===== src/rtl/maze_wall_server.sv =====
// Shared wall-lookup responder: round-robin arbitration of ghost tile queries
// onto a single-port synchronous maze ROM, returning up/down/left/right wall flags.
module maze_wall_server #(
    parameter int NUM_CLIENTS = 4,
    parameter int MAZE_W      = 28,
    parameter int MAZE_H      = 36
) (
    input  logic                     clk,
    input  logic                     reset,
    input  logic [NUM_CLIENTS-1:0]   req,
    input  logic [6*NUM_CLIENTS-1:0] reqX,
    input  logic [6*NUM_CLIENTS-1:0] reqY,
    input  logic                     doorOpen,
    output logic [NUM_CLIENTS-1:0]   ack,
    output logic [4*NUM_CLIENTS-1:0] walls,
    output logic                     busy,
    output logic                     romEn,
    output logic [9:0]               romAddr,
    input  logic [1:0]               romData
);

    localparam int         IDX_W  = (NUM_CLIENTS > 1) ? $clog2(NUM_CLIENTS) : 1;
    localparam logic [5:0] X_LIM  = 6'(MAZE_W);
    localparam logic [5:0] Y_LIM  = 6'(MAZE_H);
    localparam logic [5:0] X_LAST = 6'(MAZE_W - 1);
    localparam logic [5:0] Y_LAST = 6'(MAZE_H - 1);

    typedef enum logic [2:0] {
        S_IDLE,
        S_UP,
        S_DN,
        S_LT,
        S_RT,
        S_LAST,
        S_DONE
    } state_t;

    state_t           state;
    state_t           state_next;
    logic [IDX_W-1:0] rr_ptr;
    logic [IDX_W-1:0] grant_idx;
    logic             grant_valid;
    logic [IDX_W-1:0] cur_idx;
    logic [5:0]       cur_x;
    logic [5:0]       cur_y;
    logic             up_flag;
    logic             dn_flag;
    logic             lt_flag;
    logic [3:0]       wall_nib [NUM_CLIENTS];
    logic [5:0]       req_x_arr [NUM_CLIENTS];
    logic [5:0]       req_y_arr [NUM_CLIENTS];

    logic       invalid_pos;
    logic       force_up;
    logic       force_dn;
    logic [5:0] up_y;
    logic [5:0] dn_y;
    logic [5:0] lt_x;
    logic [5:0] rt_x;
    logic       tile_blocked;
    logic       rt_flag;

    // y*28 built from shifts so no multiplier is inferred
    function automatic logic [9:0] tile_addr(input logic [5:0] x, input logic [5:0] y);
        logic [9:0] y10;
        logic [9:0] x10;
        y10 = {4'd0, y};
        x10 = {4'd0, x};
        return (y10 << 4) + (y10 << 3) + (y10 << 2) + x10;
    endfunction

    function automatic logic decode_tile(input logic [1:0] code, input logic door_open);
        logic blocked;
        blocked = 1'b0;
        case (code)
            2'd1:    blocked = 1'b1;
            2'd2:    blocked = ~door_open;
            default: blocked = 1'b0;
        endcase
        return blocked;
    endfunction

    always_comb begin
        for (int i = 0; i < NUM_CLIENTS; i++) begin
            req_x_arr[i] = reqX[6*i +: 6];
            req_y_arr[i] = reqY[6*i +: 6];
        end
    end

    // Round-robin search starting at the pointer
    always_comb begin
        int               cand;
        logic [IDX_W-1:0] cand_idx;
        grant_valid = 1'b0;
        grant_idx   = '0;
        cand        = 0;
        cand_idx    = '0;
        for (int i = 0; i < NUM_CLIENTS; i++) begin
            cand = int'(rr_ptr) + i;
            if (cand >= NUM_CLIENTS) begin
                cand = cand - NUM_CLIENTS;
            end
            cand_idx = IDX_W'(cand);
            if (!grant_valid && req[cand_idx]) begin
                grant_valid = 1'b1;
                grant_idx   = cand_idx;
            end
        end
    end

    assign invalid_pos  = (cur_x >= X_LIM) || (cur_y >= Y_LIM);
    assign force_up     = invalid_pos || (cur_y == 6'd0);
    assign force_dn     = invalid_pos || (cur_y == Y_LAST);
    assign up_y         = cur_y - 6'd1;
    assign dn_y         = cur_y + 6'd1;
    assign lt_x         = (cur_x == 6'd0) ? X_LAST : cur_x - 6'd1;
    assign rt_x         = (cur_x == X_LAST) ? 6'd0 : cur_x + 6'd1;
    assign tile_blocked = decode_tile(romData, doorOpen);
    assign rt_flag      = invalid_pos | tile_blocked;

    always_ff @(posedge clk or posedge reset) begin
        if (reset) begin
            state <= S_IDLE;
        end else begin
            state <= state_next;
        end
    end

    // Each lookup state presents one neighbour address; forced slots skip the ROM
    always_comb begin
        state_next = state;
        romEn      = 1'b0;
        romAddr    = '0;
        busy       = (state != S_IDLE);
        case (state)
            S_IDLE: begin
                if (grant_valid) begin
                    state_next = S_UP;
                end
            end
            S_UP: begin
                state_next = S_DN;
                if (!force_up) begin
                    romEn   = 1'b1;
                    romAddr = tile_addr(cur_x, up_y);
                end
            end
            S_DN: begin
                state_next = S_LT;
                if (!force_dn) begin
                    romEn   = 1'b1;
                    romAddr = tile_addr(cur_x, dn_y);
                end
            end
            S_LT: begin
                state_next = S_RT;
                if (!invalid_pos) begin
                    romEn   = 1'b1;
                    romAddr = tile_addr(lt_x, cur_y);
                end
            end
            S_RT: begin
                state_next = S_LAST;
                if (!invalid_pos) begin
                    romEn   = 1'b1;
                    romAddr = tile_addr(rt_x, cur_y);
                end
            end
            S_LAST: state_next = S_DONE;
            S_DONE: state_next = S_IDLE;
            default: state_next = S_IDLE;
        endcase
    end

    // Grant latch and round-robin pointer
    always_ff @(posedge clk or posedge reset) begin
        if (reset) begin
            rr_ptr  <= '0;
            cur_idx <= '0;
            cur_x   <= '0;
            cur_y   <= '0;
        end else if (state == S_IDLE && grant_valid) begin
            cur_idx <= grant_idx;
            cur_x   <= req_x_arr[grant_idx];
            cur_y   <= req_y_arr[grant_idx];
            rr_ptr  <= (grant_idx == IDX_W'(NUM_CLIENTS - 1)) ? '0 : grant_idx + 1'b1;
        end
    end

    // ROM data lags the address by one state, so each capture belongs to the previous slot
    always_ff @(posedge clk or posedge reset) begin
        if (reset) begin
            up_flag <= 1'b1;
            dn_flag <= 1'b1;
            lt_flag <= 1'b1;
            ack     <= '0;
            for (int i = 0; i < NUM_CLIENTS; i++) begin
                wall_nib[i] <= 4'hF;
            end
        end else begin
            ack <= '0;
            case (state)
                S_DN:   up_flag <= force_up | tile_blocked;
                S_LT:   dn_flag <= force_dn | tile_blocked;
                S_RT:   lt_flag <= invalid_pos | tile_blocked;
                S_LAST: begin
                    wall_nib[cur_idx] <= {rt_flag, lt_flag, dn_flag, up_flag};
                    ack[cur_idx]      <= 1'b1;
                end
                default: ;
            endcase
        end
    end

    always_comb begin
        for (int i = 0; i < NUM_CLIENTS; i++) begin
            walls[4*i +: 4] = wall_nib[i];
        end
    end

endmodule


===== config.mk =====
export PLATFORM = ihp-sg13g2
export DESIGN_NAME = maze_wall_server
export DESIGN_NICKNAME = d
export VERILOG_FILES = /design/src/rtl/maze_wall_server.sv
export SDC_FILE = /design/constraint.sdc
export NUM_CORES = 1
export LEC_CHECK = 0
export BUFFER_PORTS_ARGS = -buffer_cell sg13g2_buf_2
export CAP_MARGIN = 5
export CORE_UTILIZATION = 25
export DETAILED_ROUTE_END_ITERATION = 16
export PLACE_DENSITY = 0.51
export RECOVER_POWER = 25
export SLEW_MARGIN = 20
export SYNTH_ARGS = -nofsm -noshare
export SYNTH_HDL_FRONTEND = slang
export SYNTH_SLANG_ARGS = --single-unit
export TNS_END_PERCENT = 20

===== constraint.sdc =====
create_clock -name clk -period 1.65 [get_ports clk]
set_input_delay 0.165 -clock clk [delete_from_list [all_inputs] [get_ports clk]]
set_output_delay 0.165 -clock clk [all_outputs]
set_load 0.05 [all_outputs]

==> impl_metrics.yaml, run 1 <==
status:
  status: "finished with violations"
  violations: "setup timing"
worst_setup_path:
  worstRegToRegCells: 11
  path_cells: "buf_2, xnor2_1, buf_1, o21ai_1, a21oi_2, or3_1, a21oi_2, o21ai_1, a22oi_1, mux2_1, or4_1, buf_8"
  rrSetupSlack_ns: 0.15
  critical_path_buf_inv_count: 3
  cpMaxStageDelayCell: "or4_1"
  crit_fanout: 5
  path_class: "flip-flop to output port"
  critPathRequiredTime_ns: 1.48
  cp-end-kind: "output port"
  rr_startpoint: "cur_y[2]$_DFFE_PP0P_"
  worstReg2RegEnd: "dn_flag$_DFFE_PP1P_"
  critPathArrivalTime_ns: 1.90
  max_stage_delay_ns: 0.23
  crit_family: "compound AO/OA/AOI/OAI gates"
  crit_path_start_kind: "flip-flop"
floorplan:
  initial_core_util_pct: 25.5
  n_tap_cell: 0
  die_x_um: 215
  design.core.area_um2: 31900
  die_y_um: 215
  row_count: 47
  dieArea_um2: 46300
  pin_count: 89
yosys:
  syn_area_um2: 8120
  ys.flop_type: "dfrbpq_1"
  syn_avg_cell_area_um2: 12.7
  yosys_warnings: 1
  syn_nets: 698
  netlist_top_cells_count: "o21ai_1, nand2_1, nor2_1"
  yosys.area.top_type: "dfrbpq_1"
  yosys-top-cells-area: "dfrbpq_1, o21ai_1, nand2_1"
  syn_inst: 641
  synth_top_area_share_pct: 25.3
  yosysMostFrequentCell: "o21ai_1"
  synthDistinctLibCells: 37
  ys_ff_latch: 42
  ys_seq_area_share_pct: 25.3
place:
  place.gp.congestion: 0.561
  dpl.hpwl_um: 18300
  port_buffers: 88
  place_inst: 919
timing:
  fmax_mhz: 484
  fin_skew_ns: 0.00446
  setup_ws_ns: -0.415
  drv_fanout: 0
  finalHoldViolCount: 0
  tightest_slew_ns: 0.411
  rsz0062_at_grt: "true"
  period_minus_slack_ns: 2.06
  slew_violations: 0
  slew_headroom_pct: 83.6
  finalSetupViolCount: 11
  fin_crit_sh_pct: 125
route:
  routed_wl_um: 22100
  antenna_left: 0
  drt_iter0_drc: 240
  first_pass_iters: 4
  viasPerCell: 5.70
  wl_per_cell_um: 23.3
  drc: 0
  vias: 5424
clock_network:
  clockBufferDepth: 2
  clk_latency_ns: 0.17
  root_buffer: "buf_8"
  cts.reportedPaths.clkPinSlew_ns: 0.03
  numCtsBuffers: 9
  cts_hold_buf: 0
  htreeDepth: 3
  cts_tree: "built"
  cts.sinks: 42
global_route:
  grt_pass1_wl_um: 35100
  grtUsageTotal_pct: 6.41
  grt_max_degree: 9
  overflow: 0
  antenna_found_initial: 0
  grt_pass1_vias: 5614
finish:
  synthToLayoutAreaGrowth_pct: 37.4
  fin_nets: 1005
  final_cells: 952
  seq_area_um2: 2070
  multi_input_area_um2: 5360
  drive_gt1_share_pct: 18.9
  diodes: 0
  n_fill_cell: 2181
min_path:
  hold_path_class: "primary input to async pin"
run:
  max-cap-violations: 0
sequential cells by signal, summed over array words and instances (netlist names):
| register | flops |
|---|---|
| walls | 16 |
| rr_ptr | 2 |
| cur_y | 6 |
| cur_x | 6 |
| state | 3 |
| up_flag | 1 |
| cur_idx | 2 |
| dn_flag | 1 |
| lt_flag | 1 |
| ack | 4 |
metal layers:
metal	up-vias	share of wire [%]	routed length, um	GRT usage, %
Metal1	2887	-	-	-
Metal2	2424	50	11000	14.8
Metal3	111	47	10400	11.2
Metal4	2	3.5	777	0
Metal5	-	0.16	35	0
cells in the final DEF, fill, tap and decap left out, types with 9 or more instances in the layout:
cell type | Yosys | layout
o21ai_1 | 80 | 80
a221oi_1 | 17 | 17
dfrbpq_1 | 42 | 36
and2_1 | 19 | 18
nand2_1 | 71 | 69
xor2_1 | 10 | 10
xnor2_1 | 28 | 28
mux4_1 | 12 | 12
buf_4 | 8 | 15
a21o_1 | 9 | 9
nand2b_1 | 19 | 19
buf_8 | 2 | 29
buf_1 | 30 | 211
a21oi_1 | 44 | 42
a22oi_1 | 19 | 19
inv_1 | 39 | 45
nor2_1 | 49 | 47
nand3_1 | 21 | 21
nor3_1 | 19 | 18
nor2b_1 | 22 | 22
buf_2 | 17 | 105
repair_timing:
action,4_1_cts,5_1_grt
pin swaps,26,12
endpoints found under the setup margin,11,11
resized for setup,40,8
setup buffers,16,3
cloned,0,0
cell type report:
type	count	area share (%)
multi-input cells	502	48.0
repair buffers	353	29.3
flip-flops and latches	42	18.5
inverters	40	2.00
clock buffers	9	1.90
clock inverters	6	0.293
through the flow:
| stage | hold slack [ns] | TNS [ns] | worst slack, ns | utilization (%) | cell area [um2] |
|---|---|---|---|---|---|
| after floorplan | 0.281 | -0.406 | -0.127 | - | 8150 |
| after global placement | 0.292 | -1.55 | -0.281 | 32.9 | 10500 |
| after detailed placement | 0.294 | -1.70 | -0.342 | 32.9 | 10500 |
| after CTS | 0.278 | -2.98 | -0.430 | 34.8 | 11100 |
| after global routing | 0.259 | -4.60 | -0.565 | 35.0 | 11200 |
| final | 0.258 | -2.72 | -0.415 | 35.0 | 11200 |
kinds of logic (layout without fill, tap and decap cells):
kind of cell,after synthesis,in the layout,share of synthesized area [%]
xor gates and xnor gates,38,38,6.79
and+or+nand+nor,273,273,29.9
buffers and inverters,97,408,9.30
DFF,42,42,25.3
AOI/OAI and AO/OA,171,171,21.2
muxes,20,20,7.42
worst max-delay path by stage:
stage | start | end | depth (start not counted)
floorplan | cur_y[3]$_DFFE_PP0P_ | romAddr[8] | 10
global placement | cur_y[2]$_DFFE_PP0P_ | romAddr[8] | 14
detailed placement | cur_y[2]$_DFFE_PP0P_ | romAddr[8] | 13
CTS | cur_y[1]$_DFFE_PP0P_ | romAddr[8] | 13
global route | cur_x[5]$_DFFE_PP0P_ | romAddr[8] | 12
finish | cur_y[3]$_DFFE_PP0P_ | romAddr[8] | 12
Power of run 1 is not shown: default switching activity piles up to over one toggle a cycle in this logic, so the estimate is an artifact.
==> run 2: changes to the inputs <==
Settings changed: PLACE_DENSITY 0.51 to 0.5.
Clock period 1.65 ns to 2.3 ns, I/O delays scaled along.
==> impl_metrics.yaml, run 2 (synthesis results as in run 1) <==
status:
  status: "finished clean"
timing:
  worst_hold_slack_ns: 0.297
  tightest_slew_ns: 0.780
  slew_violations: 0
  period_minus_slack_ns: 2.18
  finalHoldViolCount: 0
  finalSetupViolCount: 0
  fin_skew_ns: 0.00235
  slew_headroom_pct: 68.9
  fin_crit_sh_pct: 94.7
  drv_fanout: 0
  fmax_mhz: 459
clock_network:
  clk_latency_ns: 0.17
  numCtsBuffers: 9
  cts.reportedPaths.clkPinSlew_ns: 0.03
  cts_tree: "built"
  htreeDepth: 3
  cts_hold_buf: 0
  root_buffer: "buf_8"
  cts.sinks: 42
  clockBufferDepth: 2
place:
  dpl.hpwl_um: 16800
  place.gp.congestion: 0.565
  port_buffers: 88
min_path:
  min-delay-start: "walls[14]$_DFFE_PP1P_"
  hold_path_class: "flip-flop to flip-flop"
  hold_depth: 2
  whs_endpoint: "walls[14]$_DFFE_PP1P_"
route:
  wl_per_cell_um: 26.3
  wl_metal2_um: 10100
  drt_iter0_drc: 166
  viasPerCell: 6.19
  first_pass_iters: 4
  wl_metal4_um: 670
  routed_wl_um: 20500
  drc: 0
  dr_wl_metal3_um: 9780
  vias: 4825
  antenna_left: 0
finish:
  largest_reg_flops: 16
  fin_nets: 833
  drive_gt1_share_pct: 18.1
  final_common_cell: "buf_2"
  diodes: 0
  layout_common_cells: "buf_2, o21ai_1, nand2_1, buf_1, nor2_1"
  synthToLayoutAreaGrowth_pct: 16.5
worst_setup_path:
  worstReg2RegEnd: "cur_y[0]$_DFFE_PP0P_"
  max_stage_delay_ns: 0.25
  crit_path_start_kind: "flip-flop"
  path_cells: "buf_2, a21oi_1, a221oi_1, nor2_1, a22oi_1, and3_1, o21ai_1, a21oi_2, a21oi_1, or4_1, buf_2"
  critPathArrivalTime_ns: 1.95
  worstRegToRegCells: 7
  path_class: "flip-flop to output port"
  rrSetupSlack_ns: 0.52
  critPathRequiredTime_ns: 2.07
  crit_family: "compound AO/OA/AOI/OAI gates"
  crit_fanout: 7
  critical_path_buf_inv_count: 2
  cp-end-kind: "output port"
  crit_start: "cur_x[0]$_DFFE_PP0P_"
  rr_startpoint: "rr_ptr[0]$_DFFE_PP0P_"
  cpMaxStageDelayCell: "dfrbpq_1"
floorplan:
  n_tap_cell: 0
  design.core.area_um2: 31900
  die_y_um: 215
  initial_core_util_pct: 25.5
  row_count: 47
  pin_count: 89
  dieArea_um2: 46300
  die_x_um: 215
run:
  max-cap-violations: 0
global_route:
  antenna_found_initial: 0
  overflow: 0
  grt_pass1_vias: 4856
  grtUsageTotal_pct: 5.78
  grt_max_degree: 9
  grt_pass1_wl_um: 31100
run 2: changes by cell type in the layout (fill, tap and decap cells not counted), sizes merged:
cell,previous run,this run
buf,362,190
run 2: layout make-up:
| class | instances | area, um2 |
|---|---|---|
| sequential | 42 | 2060 |
| inverter | 40 | 221 |
| fill | 2250 | 22400 |
| timing repair buffer | 181 | 1580 |
| clock buffer | 9 | 212 |
| multi-input combinational | 502 | 5340 |
| clock inverter | 6 | 32.7 |
run 2: worst reg2reg max path, stage delays in order, from the launching register on:
cell and delay (ns):
dfrbpq_1 0.18, inv_1 0.06, a21oi_1 0.07, o21ai_1 0.61
buf_4 0.36, mux4_1 0.28, nand2_1 0.06, o21ai_1 0.04
run 2: routing by layer:
layer,track usage (%),part of all wire (%)
Metal5,0,0.0097
Metal4,0,3.3
Metal2,13.3,49
Metal3,10.1,48
run 2: worst max-delay path by stage:
stage | slack (ns) | endpoint | cells past startpoint
floorplan | 0.36 | romAddr[4] | 13
global placement | 0.20 | romAddr[8] | 11
detailed placement | 0.18 | romAddr[8] | 12
CTS | 0.003 | romAddr[8] | 12
global route | -0.02 | romAddr[8] | 12
finish | 0.12 | romAddr[7] | 11
run 2: what timing repair did:
action                     4_1_cts  5_1_grt
setup endpoints to repair        1        6
gates resized for setup          1       24
pin swaps                        1       12
gates cloned                     0        0
setup buffers                    1       13
run 2: stage by stage:
| stage | setup slack [ns] | TNS, ns | instance area, um2 | std cells | util [%] |
|---|---|---|---|---|---|
| 2_1_floorplan | 0.360 | 0 | 8120 | 641 | - |
| 3_3_place_gp | 0.197 | 0 | 9020 | 751 | 28.3 |
| 3_5_place_dp | 0.178 | 0 | 9020 | 751 | 28.3 |
| 4_1_cts | 0.00254 | 0 | 9270 | 767 | 29.1 |
| 5_1_grt | -0.0239 | -0.0305 | 9460 | 780 | 29.7 |
| 6_report | 0.122 | 0 | 9460 | 780 | 29.7 |
Power of run 2 is left out for the same reason.
